$ cat src/rtl/half_adder_bist_if.sv
// Connection bundle between the BIST controller (master) and its tester/half-adder side (slave).
interface half_adder_bist_if;
  localparam int unsigned ERR_W = 3;
  localparam int unsigned VEC_W = 2;

  logic             start;
  logic             dut_a;
  logic             dut_b;
  logic             dut_o;
  logic             dut_c;
  logic             busy;
  logic             done;
  logic             pass;
  logic [ERR_W-1:0] err_count;
  logic             first_fail_vld;
  logic [VEC_W-1:0] first_fail_vec;

  modport master (
    input  start, dut_o, dut_c,
    output dut_a, dut_b, busy, done, pass, err_count, first_fail_vld, first_fail_vec
  );

  modport slave (
    output start, dut_o, dut_c,
    input  dut_a, dut_b, busy, done, pass, err_count, first_fail_vld, first_fail_vec
  );
endinterface

$ cat src/rtl/half_adder_bist.sv
// Exhaustive built-in self test for a half-adder: applies 00,01,10,11, holds each
// for SETTLE cycles, checks sum/carry and reports error count and first failing vector.
module half_adder_bist #(
  parameter int unsigned SETTLE = 2
) (
  input  logic               clk,
  input  logic               rst_n,
  half_adder_bist_if.master  bus
);
  localparam int unsigned CNT_W = 4;
  localparam int unsigned ERR_W = 3;
  localparam int unsigned VEC_W = 2;
  localparam logic [ERR_W-1:0] ERR_MAX  = ERR_W'(4);
  localparam logic [CNT_W-1:0] CNT_LOAD = CNT_W'(SETTLE - 1);
  localparam logic [VEC_W-1:0] VEC_LAST = VEC_W'(3);

  typedef enum logic [1:0] {
    ST_IDLE  = 2'd0,
    ST_WAIT  = 2'd1,
    ST_CHECK = 2'd2,
    ST_DONE  = 2'd3
  } state_e;

  state_e           state_q, state_d;
  logic [VEC_W-1:0] vec_q, vec_d;
  logic [CNT_W-1:0] cnt_q, cnt_d;
  logic [ERR_W-1:0] err_q, err_d;
  logic             ffv_q, ffv_d;
  logic [VEC_W-1:0] ffvec_q, ffvec_d;
  logic             busy_q, busy_d;
  logic             done_q, done_d;
  logic             pass_q, pass_d;
  logic             mismatch;

  // Either response bit wrong counts as a single failing vector.
  assign mismatch = (bus.dut_o != (vec_q[1] ^ vec_q[0])) ||
                    (bus.dut_c != (vec_q[1] & vec_q[0]));

  // Next-state and registered-output computation.
  always_comb begin
    state_d = state_q;
    vec_d   = vec_q;
    cnt_d   = cnt_q;
    err_d   = err_q;
    ffv_d   = ffv_q;
    ffvec_d = ffvec_q;

    unique case (state_q)
      ST_IDLE, ST_DONE: begin
        if (bus.start) begin
          err_d   = '0;
          ffv_d   = 1'b0;
          ffvec_d = '0;
          vec_d   = '0;
          cnt_d   = CNT_LOAD;
          state_d = ST_WAIT;
        end
      end
      ST_WAIT: begin
        if (cnt_q == '0) begin
          state_d = ST_CHECK;
        end else begin
          cnt_d = cnt_q - CNT_W'(1);
        end
      end
      ST_CHECK: begin
        if (mismatch) begin
          err_d = (err_q == ERR_MAX) ? ERR_MAX : err_q + ERR_W'(1);
          if (!ffv_q) begin
            ffv_d   = 1'b1;
            ffvec_d = vec_q;
          end
        end
        if (vec_q == VEC_LAST) begin
          state_d = ST_DONE;
        end else begin
          vec_d   = vec_q + VEC_W'(1);
          cnt_d   = CNT_LOAD;
          state_d = ST_WAIT;
        end
      end
      default: state_d = ST_IDLE;
    endcase

    busy_d = (state_d == ST_WAIT) || (state_d == ST_CHECK);
    done_d = (state_d == ST_DONE);
    pass_d = (state_d == ST_DONE) && (err_d == '0);
  end

  always_ff @(posedge clk or negedge rst_n) begin
    if (!rst_n) begin
      state_q <= ST_IDLE;
      vec_q   <= '0;
      cnt_q   <= '0;
      err_q   <= '0;
      ffv_q   <= 1'b0;
      ffvec_q <= '0;
      busy_q  <= 1'b0;
      done_q  <= 1'b0;
      pass_q  <= 1'b0;
    end else begin
      state_q <= state_d;
      vec_q   <= vec_d;
      cnt_q   <= cnt_d;
      err_q   <= err_d;
      ffv_q   <= ffv_d;
      ffvec_q <= ffvec_d;
      busy_q  <= busy_d;
      done_q  <= done_d;
      pass_q  <= pass_d;
    end
  end

  // Stimulus comes straight off the vector flops so it cannot glitch.
  assign bus.dut_a          = vec_q[1];
  assign bus.dut_b          = vec_q[0];
  assign bus.busy           = busy_q;
  assign bus.done           = done_q;
  assign bus.pass           = pass_q;
  assign bus.err_count      = err_q;
  assign bus.first_fail_vld = ffv_q;
  assign bus.first_fail_vec = ffvec_q;
endmodule
$ cat src/flat_wrapper.sv
// flat-port wrapper written by rule: the top's interface ports become plain ports
module half_adder_bist_flat 
#(
  parameter int unsigned SETTLE = 2
)
  (clk, rst_n, bus_start, bus_dut_o, bus_dut_c, bus_dut_a, bus_dut_b, bus_busy, bus_done, bus_pass, bus_err_count, bus_first_fail_vld, bus_first_fail_vec);
  half_adder_bist_if bus_i ();
  input  logic clk;
  input  logic rst_n;
  input wire logic [$bits(bus_i.start)-1:0] bus_start;
  input wire logic [$bits(bus_i.dut_o)-1:0] bus_dut_o;
  input wire logic [$bits(bus_i.dut_c)-1:0] bus_dut_c;
  output wire logic [$bits(bus_i.dut_a)-1:0] bus_dut_a;
  output wire logic [$bits(bus_i.dut_b)-1:0] bus_dut_b;
  output wire logic [$bits(bus_i.busy)-1:0] bus_busy;
  output wire logic [$bits(bus_i.done)-1:0] bus_done;
  output wire logic [$bits(bus_i.pass)-1:0] bus_pass;
  output wire logic [$bits(bus_i.err_count)-1:0] bus_err_count;
  output wire logic [$bits(bus_i.first_fail_vld)-1:0] bus_first_fail_vld;
  output wire logic [$bits(bus_i.first_fail_vec)-1:0] bus_first_fail_vec;
  assign bus_i.start = bus_start;
  assign bus_i.dut_o = bus_dut_o;
  assign bus_i.dut_c = bus_dut_c;
  assign bus_dut_a = bus_i.dut_a;
  assign bus_dut_b = bus_i.dut_b;
  assign bus_busy = bus_i.busy;
  assign bus_done = bus_i.done;
  assign bus_pass = bus_i.pass;
  assign bus_err_count = bus_i.err_count;
  assign bus_first_fail_vld = bus_i.first_fail_vld;
  assign bus_first_fail_vec = bus_i.first_fail_vec;
  half_adder_bist #(.SETTLE(SETTLE)) u_core (.clk(clk), .rst_n(rst_n), .bus(bus_i));
endmodule
$ cat config.mk
export PLATFORM = asap7
export DESIGN_NAME = half_adder_bist_flat
export DESIGN_NICKNAME = d
export VERILOG_FILES = /design/src/rtl/half_adder_bist_if.sv /design/src/rtl/half_adder_bist.sv /design/src/flat_wrapper.sv
export SDC_FILE = /design/constraint.sdc
export NUM_CORES = 1
export LEC_CHECK = 0
export BUFFER_PORTS_ARGS = -buffer_cell BUFx2_ASAP7_75t_R
export CORE_MARGIN = 1
export CORE_UTILIZATION = 25
export CORNER = BC
export DETAILED_ROUTE_END_ITERATION = 7
export PLACE_DENSITY = 0.48
export SYNTH_ARGS = -nofsm -noshare
export SYNTH_HDL_FRONTEND = slang
export SYNTH_SLANG_ARGS = --single-unit
$ cat constraint.sdc
# times in ps, capacitances in fF
create_clock -name clk -period 340 [get_ports clk]
set_clock_uncertainty 15 [all_clocks]
set_input_delay 34 -clock clk [delete_from_list [all_inputs] [get_ports clk]]
set_output_delay 34 -clock clk [all_outputs]
set_load 1 [all_outputs]
# --- Word level (Yosys, flattened, before mapping) ---
# Cells that the tools add are included.
classes:
  addsub: 3
  n_eq_ne: 15
  n_mux: 21
  n_bitwise: 2
  n_reduce_logical: 12
op_table:
  columns: ["operator", "n"]
  rows:
  - ["$mux W2", 7]
  - ["$mux W4", 3]
  - ["$pmux W4 S3", 1]
  - ["$eq A2 B2 Y1 const B", 5]
  - ["$mux W3", 3]
  - ["$reduce_and A3 Y1", 3]
  - ["$ne A2 B2 Y1 const B", 4]
  - ["$pmux W2 S2", 2]
  - ["$pmux W2 S3", 1]
  - ["$pmux W3 S2", 1]
  - ["$eq A2 B1 Y1 const B", 2]
  - ["$logic_not A4 Y1", 1]
  - ["$reduce_and A4 Y1", 1]
  - ["$sub A4 B1 Y4 const B", 1]
  - ["$add A3 B1 Y3 const B", 1]
  - ["$eq A3 B3 Y1 const B", 1]
  - ["$logic_not A3 Y1", 1]
  - ["$add A2 B1 Y2 const B", 1]
  - ["$logic_not A2 Y1", 1]
  - ["$logic_or A1 B1 Y1", 2]
  - ["$mux W1", 2]
  - ["$ne A1 B1 Y1", 2]
  - ["$ne A2 B1 Y1 const B", 1]
  - ["$pmux W1 S2", 1]
  - ["other kinds (5)", 5]
totals:
  reg_bits: 17
  inputBits: 5
  out_inout_bits: 11

# --- Logic depth before layout (Yosys ltp) ---
# Gate-level depths: netlist of run 1.
logic_depth:
  word_depth: 7
  mapped_depth: 7
  mapped_depth_nobuf: 5

# --- Least setup slack after synthesis of run 1 ---
# No wires, ideal clock.
synth_timing:
  path_type: "reg2reg"
  from: "register u_core.vec_q[1]"
  to: "register u_core.pass_q (netlist: u_core.bus.pass)"
  setup_time_ps: 14.9
  arrival_time_ps: 171.0
  setup_slack_ps: 139.1
  stages_incl_launch_ff: 7
  synth_period_minus_slack_ps: 200.9
  path_cell_list: "DFFASRHQNx1 > BUFx6f > AND2x4 > AO32x2 > OR3x2 > AOI22x1 > AND4x2"
synth_via:
  elab_chain_len: 7
  elab_cells_between_ends: 13
  classes_between: "eq/ne: 4; mux: 4; bitwise: 2; reduce/logical: 3"
synth_rtl:
  columns: ["item", "line_no", "text"]
  rows:
  - ["from (decl)", "half_adder_bist.sv:25", "logic [VEC_W-1:0] vec_q, vec_d;"]
  - ["from (signal assigned)", "half_adder_bist.sv:103", "vec_q <= vec_d;"]
  - ["$xor A1 B1 Y1 / $and A1 B1 Y1 (equally long branches)", "half_adder_bist.sv:36, half_adder_bist.sv:37", null]
  - ["$ne A1 B1 Y1 (on tied branches)", "half_adder_bist.sv:36, half_adder_bist.sv:37", null]
  - ["$logic_or A1 B1 Y1", "half_adder_bist.sv:36", "assign mismatch = (bus.dut_o != (vec_q[1] ^ vec_q[0])) ||"]
  - ["$mux W3", "half_adder_bist.sv:67", "if (mismatch) begin"]
  - ["$pmux W3 S2", "half_adder_bist.sv:48", "unique case (state_q)"]
  - ["$logic_not A3 Y1", "half_adder_bist.sv:87", "pass_d = (state_d == ST_DONE) && (err_d == '0);"]
  - ["$logic_and A1 B1 Y1 *", "half_adder_bist.sv:87", null]
  - ["net u_core.pass_d", "half_adder_bist.sv:32", "logic pass_q, pass_d;"]
  - ["to (signal assigned)", "half_adder_bist.sv:110", "pass_q <= pass_d;"]
  - ["to (decl)", "half_adder_bist.sv:32", null]
# The timed path passes the listed nets; every way through them passes the cells marked *.
# A chain may end at the register's enable or synchronous reset.

# --- Worst setup path after layout of run 1 ---
# Same ends and word-level chain as after synthesis.

==> metrics, run 1 <==
status=complete, no violations; residual overflow from global routing=0; fmax=roughly 4.5 GHz; GR Util All Layers=about 3.7%; Core Area=a little under 60 sq um; FF+latch count, synth=17; mean area per synthesized cell=between 0.1 and 0.15 sq um; Layout area overhead=23.6%; sequential area share after synthesis=42.5%; Final setup viols=0; max-capacitance violation count=0; number of global-route vias before repair=around 980; fill cell count=310; Async SR Flop Fraction=100%; CTS Buffer Depth=2; Cell Count, Final, Fillers Out=just under 200; # clock sinks=17; # diodes=0; synth warn=1; post-route clock period utilization=65.3%; first-pass GRT wire length=roughly 440 um; RR Endpoint=u_core.bus.pass; Hold Crit Class=in -> async; setup tns final=0 ps; CTS Buf Count=3; actual slew at the worst max-slew pin=67.2 ps; Total Power=approximately 380 uW; RSZ-0062 raised after global routing=no; Nets=around 150; CP endpoint kind=register; die area=roughly 96 sq um; 1st-iter DRT viols=2; VDD IR-drop max=approximately 2600 uV; crit path max fanout=7; reg2reg start=u_core.vec_q[1]; Worst-path clk slew=roughly 22 ps; Root Driver=BUFx2; DR pass1 iterations=3; htree depth=1; Via density=approximately 5.2; final WL=about 270 um; WP data arrival=about 230 ps; most frequent cell after synthesis=INVx1; FF-to-FF path depth=5; Synth cell types=34; Placed Cells=192; Synth Instances=110; Synth area leaders=DFFASRHQNx1, INVx1, OA31x2, AOI21x1, AND2x2; Worst-Skew Late Latency=34 ps; area used by multi-input combinational logic=7.01 sq um; most used routing layer=M2; Detail Route Antenna Nets=0; M3 Usage GRT=approximately 6.7%; Resize count post-CTS=0; Post-Syn Area=about 15 sq um; final hold violations=0; Max-Slew Margin vs Limit=between 70 and 80%; CTS tree=done; Synth area leader=DFFASRHQNx1; IO Pins=16; Slew Limit Fails=0; critical path data required time=approximately 350 ps; Core Rows=28; Placement Cell Area=18.1 sq um; Post-Layout Inst Area=between 15 and 20 sq um; largest net degree at the start of global routing=16; wire per inst=around 1.3 um; Synth Flop Type=DFFASRHQNx1; synth cell count leaders=INVx1, DFFASRHQNx1, AOI21x1; gp weighted congestion=between 0.4 and 0.5; Starting Density=about a quarter; PD cells=a little over 20000 mW/mm^2; Yosys top cell area share=a little over two fifths; Critical Path Start Type=register; ratio of cells with drive above 1 in the final layout=roughly 36%; P_leak=0.00873 uW; R2R Setup Slk=118 ps; Final Core Density=between 30% and 40%; M2 usage=8.31%; min Tclk post-route=about 220 ps; GRT M4 Usage=~1.6%; PortBufs=15; Crit Path Class=reg -> reg; Post-DP HPWL=approximately 210 um; Die Wd=a little under 10 um; DRC=0; die span in y=between 9 and 10 um; Reg area=around 6.4 sq um; via count=just over 1k
[timing repair]
action,4_1_cts,5_1_grt
setup buffers,0,0
hold endpoints to repair,17,0
hold buffers,3,0
[critical path, cell delays in order (launching register included)]
cell and delay (ps):
DFFASRHQNx1 67, AND2x4 26, AO32x2 30, OR3x2 31
AOI22x1 14, AND4x2 27
[per-stage QoR]
step	hold slack, ps	setup WS [ps]
after global placement	23.3	121
after global routing	9.92	112
final	9.58	118
after floorplan	2.10	139
after CTS	9.65	116
after detailed placement	23.6	119
[power breakdown]
group	switching [uW]	internal, uW
clock	25.9	31.8
sequential	37.8	97.7
combinational	91.4	100
total	155	230
[registers in the layout (all words and copies together) (netlist names)]
| name | count |
|---|---|
| u_core.bus.busy | 1 |
| u_core.cnt_q | 4 |
| u_core.bus.first_fail_vld | 1 |
| u_core.bus.first_fail_vec | 2 |
| u_core.bus.err_count | 3 |
| u_core.state_q | 2 |
| u_core.bus.pass | 1 |
| u_core.bus.done | 1 |
| u_core.vec_q | 2 |
[how the worst max path moves through the flow]
stage | startpoint | to | slack [ps] | cells past startpoint
after floorplan | u_core.vec_q[1] | u_core.bus.pass | 139 | 6
after global placement | u_core.vec_q[1] | u_core.bus.pass | 121 | 5
after detailed placement | u_core.vec_q[1] | u_core.bus.pass | 119 | 5
after CTS | u_core.vec_q[1] | u_core.bus.pass | 116 | 5
after global routing | u_core.vec_q[1] | u_core.bus.pass | 112 | 5
final | u_core.vec_q[1] | u_core.bus.pass | 118 | 5
[layout make-up]
| class | instances | share of cell area [%] |
|---|---|---|
| repair buffers | 18 | 7.00 |
| well taps | 56 | 8.72 |
| clock buffers | 4 | 2.41 |
| flip-flops and latches | 17 | 34.4 |
| multi-input cells | 62 | 37.4 |
| inverters | 25 | 6.07 |
| tie cells | 17 | 3.97 |
[placed cells by master, fill, tap and decap left out, drive strengths merged]
cell,n
INV,25
BUF,22
DFFASRHQN,17
TIEHI,17
AOI21,7
OR3,6
AND2,6
NAND2,5
OR2,5
NOR2,4
OA31,4
OA21,3
AND4,3
AO32,3
AND5,2
AND3,2
OA211,2
OR4,2
XNOR2,2
NOR3,1
MAJ,1
AOI22,1
AO221,1
AO21,1
OAI21,1
[cells by family after synthesis]
group	synth area share [%]
other	0.288
AO/OA/AOI/OAI	20.4
AND/OR/NAND/NOR	22.8
XOR/XNOR	2.21
buffers and inverters	11.0
adder cells (fa/ha/maj)	0.865
flip-flops	42.5
[per-layer routing]
layer  routed length, um  vias to the layer above
M7                     0                        -
M6                     0                        0
M5                    10                        0
M4                    17                       14
M3                   125                       42
M2                   112                      564
M1                     -                      409
(Power assumes the default switching activity.)
==> inputs of run 2 (changes only) <==
==> constraint.sdc (replaced) <==
# times in ps, capacitances in fF
create_clock -name clk -period 210 [get_ports clk]
set_clock_uncertainty 15 [all_clocks]
set_input_delay 21 -clock clk [delete_from_list [all_inputs] [get_ports clk]]
set_output_delay 21 -clock clk [all_outputs]
set_load 1 [all_outputs]
==> run 2 against run 1 <==
Against the previous run:
- global-route usage barely moved
- design area rose by 4.7%
- maximum frequency rose by 7.9%
- critical endpoint unchanged
- largest cell class unchanged
- sequential share of layout area fell by 1.6 points
- register-to-register slack got worse by 110 ps
- total power rose by 69%
- non-clock buffer count rose by 12
==> metrics, run 2 (same netlist as run 1, synthesis figures left out) <==
largest net degree at the start of global routing=18; DRC=0; M4 wire length=about 14 um; Critical Path Start Type=register; PD cells=roughly 33000 mW/mm^2; Total Power=649 uW; 1st-iter DRT viols=7; Reg area=6.44 sq um; WHS=about 1.5 ps; die span in y=~10 um; final WL=280 um; Placed Cells=203; wl on M2=between 100 and 150 um; Biggest register=u_core.cnt_q; RSZ-0062 raised after global routing=no; gp weighted congestion=just over 0.5; Starting Density=26.0%; GR Util All Layers=3.72%; VDD IR-drop max=approximately 4600 uV; status=complete, no violations; P_leak=between 0.009 and 0.01 uW; slowest stage delay, CP=approximately 61 ps; ratio of cells with drive above 1 in the final layout=between 40% and 50%; crit-path leading delay family=simple AND/OR/NAND/NOR gates; CTS Buffer Depth=2; Slew Limit Fails=0; min Tclk post-route=approximately 210 ps; PortBufs=15; via count=roughly 1.1k; Core Rows=28; setup tns final=0 ps; Die Wd=about 9.8 um; max-capacitance violation count=0; DR pass1 iterations=2; final hold violations=0; CTS Buf Count=3; fill cell count=just under 300; Nets=about 160; Largest register FFs=4; CP endpoint kind=register; Cell Count, Final, Fillers Out=approximately 210; Post-DP HPWL=~220 um; Core Area=between 50 and 60 sq um; # diodes=0; htree depth=1; wire per inst=1.33 um; post-route clock period utilization=a little under 100%; # clock sinks=17; residual overflow from global routing=0; area used by multi-input combinational logic=roughly 7.0 sq um; Hold Crit Class=in -> reg; Detail Route Antenna Nets=0; most frequent cells in the layout=INVx1, BUFx2, DFFASRHQNx1, TIEHIx1, BUFx3; die area=roughly 96 sq um; Crit Path Class=reg -> reg; WP data arrival=213 ps; Worst-Skew Late Latency=between 30 and 40 ps; actual slew at the worst max-slew pin=roughly 56 ps; fmax=around 5 GHz; Slowest cell on crit path=DFFASRHQNx1; Max-Slew Margin vs Limit=approximately 83%; Via density=5.17; CTS tree=done; Root Driver=BUFx2; Worst-path clk slew=23 ps; crit path max fanout=5; CP Cell Sequence=AND2x4, AO32x2, OR3x2, AOI22x1, AND4x2; critical path data required time=~220 ps; WP buf/inv=0; first-pass GRT wire length=461 um; WL M3=135 um; Resize count post-CTS=0; Layout area overhead=29.4%; number of global-route vias before repair=around 1.0k; Final setup viols=0; IO Pins=16
-- run 2: cell types whose count changed in the layout (fill, tap and decap cells not counted) --
cell and delta:
BUFx12 -1, BUFx2 +1, BUFx3 +12
-- run 2: worst reg2reg max path, stage delays in order (launching register included) --
cell	delay, ps
DFFASRHQNx1	61
AND2x4	22
AO32x2	31
OR3x2	29
AOI22x1	13
AND4x2	26
-- run 2: worst paths after layout --
path	startpoint	slack [ps]	cells past startpoint	end
max	u_core.vec_q[1]	4	5	u_core.bus.pass
min	bus_start	2	3	u_core.vec_q[1]
max reg2reg	u_core.vec_q[1]	4	5	u_core.bus.pass
min reg2reg	u_core.bus.first_fail_vld	23	1	u_core.bus.first_fail_vld
max in group asynchronous	rst_n	155	4	u_core.cnt_q[3]
min in group asynchronous	rst_n	10	4	u_core.bus.first_fail_vec[0]
-- run 2: metal layers --
metal | vias to the layer above | global-route usage (%) | part of all wire (%)
M4 | 11 | 1.01 | 5.0
M6 | 0 | 0 | 0
M5 | 0 | 1.40 | 3.2
M7 | - | 0 | 0
M2 | 600 | 8.58 | 43
M3 | 47 | 7.15 | 48
M1 | 433 | - | -
-- run 2: repair_timing --
item                       in CTS  in global routing
setup buffers                   0                  1
setup endpoints to repair       0                  1
hold buffers                    3                  0
hold endpoints to repair       17                  0
-- run 2: layout make-up --
type / instances / area share [%]
multi-input combinational: 62 / 35.7
sequential: 17 / 32.8
timing repair buffer: 30 / 12.0
tap: 56 / 8.32
inverter: 25 / 5.79
tie: 17 / 3.79
clock buffer: 4 / 1.49
-- run 2: through the flow --
stage                     utilization (%)  setup slack (ps)  area (sq um)
after detailed placement             32.6              4.75          19.0
after global placement               32.6              6.18          19.0
after global routing                 33.6             0.588          19.6
final                                33.6              4.17          19.6
after floorplan                         -              9.15          15.9
after CTS                            33.5              2.85          19.5
-- run 2: power by group --
| group | switching [uW] | leakage, uW | total, uW | internal (uW) |
|---|---|---|---|---|
| Combinational | 185 | 0.00778 | 389 | 204 |
| Clock | 38.9 | 0.000174 | 64.3 | 25.5 |
| Sequential | 38.1 | 0.00184 | 196 | 158 |
| Total | 262 | 0.00979 | 649 | 388 |
==> inputs of run 3 (changes only) <==
--- a/config.mk
+++ b/config.mk
@@ -10,6 +10,7 @@
 export CORE_UTILIZATION = 25
 export CORNER = BC
 export DETAILED_ROUTE_END_ITERATION = 7
+export MAX_ROUTING_LAYER = M5
 export PLACE_DENSITY = 0.48
 export SYNTH_ARGS = -nofsm -noshare
 export SYNTH_HDL_FRONTEND = slang
==> constraint.sdc (replaced) <==
# times in ps, capacitances in fF
create_clock -name clk -period 265 [get_ports clk]
set_clock_uncertainty 15 [all_clocks]
set_input_delay 26.5 -clock clk [delete_from_list [all_inputs] [get_ports clk]]
set_output_delay 26.5 -clock clk [all_outputs]
set_load 1 [all_outputs]
==> run 3 against run 2 <==
Against the previous run:
- critical path depth is the same
- register-to-register slack improved by 38 ps
- total power shrank 24%
- first-iteration DRC count grew 140%
- global-route usage grew 1.0 points
- hold slack gained 2.3 ps
- count of clock-buffer cells in the layout did not move
- design area fell by 4.5%
- maximum frequency down 7.5%
- flip-flop and latch count unchanged
- wire length decreased by 6.1%
- largest cell class unchanged
- largest power group unchanged
==> metrics, run 3 (same netlist as run 1, synthesis figures left out) <==
Via density=between 5 and 6; # diodes=0; Sw Pwr=between 150 and 200 uW; IO Pins=16; CP endpoint kind=register; WL M3=about 120 um; Crit Path Class=reg -> reg; clock network power share=14.7%; CTS tree=done; die span in y=approximately 9.8 um; critical path data required time=about 270 ps; Post-DP HPWL=roughly 210 um; P_leak=about 0.0088 uW; Die Wd=a little under 10 um; wire per inst=~1.3 um; GR Util All Layers=under 10%; post-route clock period utilization=84.0%; ratio of cells with drive above 1 in the final layout=35.7%; PD cells=26500 mW/mm^2; FF-to-FF path depth=5; htree depth=1; die area=95.8 sq um; fmax=4.49 GHz; Detail Route Antenna Nets=0; post-CTS setup buffer count=0; Worst-Skew Late Latency=34 ps; RSZ-0062 raised after global routing=no; CP Cell Sequence=AND2x4, AO32x2, OR3x2, AOI22x1, AND4x2; CTS Buf Count=3; DR pass1 iterations=3; actual slew at the worst max-slew pin=between 50 and 60 ps; via count=1053; CTS Hold Buffers Added=2; residual overflow from global routing=0; Core Rows=28; max-capacitance violation count=0; # clock sinks=17; Starting Density=26.0%; setup tns final=0 ps; DP Worst Slack=44.8 ps; gp weighted congestion=between 0.5 and 0.6; Resize count post-CTS=0; switching share of total power=~40%; status=complete, no violations; Final Core Density=roughly a third; PortBufs=15; setup ws final=42.4 ps; commonest non-fill, non-tap cell in the layout=INVx1; wl on M2=between 100 and 150 um; Max-Slew Margin vs Limit=about 82%; Slowest cell on crit path=DFFASRHQNx1; Largest register FFs=4; Comb pwr share=between 50% and 60%; Core Area=slightly below 60 sq um; Nets=approximately 150; WP data arrival=229 ps; 1st-iter DRT viols=17; Seq pwr share=34.2%; DRC=0; M4 wire length=about 13 um; Total Power=496 uW; final hold violations=0; Root Driver=BUFx2; Layout area overhead=23.7%; Final setup viols=0; WHS=roughly 3.8 ps; slowest stage delay, CP=67 ps; Worst-path clk slew=22 ps; most frequent cells in the layout=INVx1, BUFx2, DFFASRHQNx1, TIEHIx1, AOI21x1; Hold Crit Class=in -> async; VDD IR-drop max=about 3600 uV; Internal=297 uW; crit path max fanout=7; number of global-route vias before repair=1001; CTS Buffer Depth=2; final WL=approximately 260 um; Critical Path Start Type=register; largest net degree at the start of global routing=18; first-pass GRT wire length=about 440 um; Slew Limit Fails=0; Biggest register=u_core.cnt_q; min Tclk post-route=~220 ps
==> run 3: changes by cell type in the layout (fill, tap and decap cells not counted), sizes merged <==
| cell | previous run | this run |
|---|---|---|
| BUF | 34 | 22 |
==> run 3: layer usage <==
metal	track usage, %	up-vias	share of wire (%)
M6	-	0	0
M5	1.44	0	4.2
M7	-	-	0
M1	-	409	-
M4	1.59	13	4.9
M3	6.44	43	45
M2	8.39	588	45
==> run 3: critical path, delay by kind of cell (launching register included) <==
family             cells  cell delay [ps]
AOI/OAI and AO/OA      2               44
DFF                    1               67
and+or+nand+nor        3               84
==> run 3: worst paths after layout <==
path / start / endpoint / slack [ps]
worst max register to register: u_core.vec_q[1] / u_core.bus.pass / 42
worst min register to register: u_core.bus.first_fail_vld / u_core.bus.first_fail_vld / 24
worst min-delay path: rst_n / u_core.bus.first_fail_vec[0] / 4
min in group clk: bus_start / u_core.vec_q[1] / 5
worst max-delay path: u_core.vec_q[1] / u_core.bus.pass / 42
max in group asynchronous: rst_n / u_core.bus.done / 218
==> run 3: through the flow <==
stage	std cells	instance area, sq um
2_1_floorplan	126	15.9
3_3_place_gp	193	18.2
3_5_place_dp	193	18.2
4_1_cts	199	18.7
5_1_grt	199	18.7
6_report	199	18.7
==> run 3: cell type report <==
class	instances	area, sq um
Sequential cell	17	6.44
Clock buffer	4	0.452
Timing Repair Buffer	18	1.33
Inverter	25	1.14
Tap cell	56	1.63
Tie cell	17	0.744
Multi-Input combinational cell	62	7.01
Fill cell	290	39.6
==> run 3: power by group through the flow <==
stage	Combinational [uW]	Sequential, uW	Clock, uW
after floorplan	246	148	0
after global placement	255	173	0
after detailed placement	255	173	0
after CTS	256	171	75.2
after global routing	267	174	77.5
final	254	170	72.8
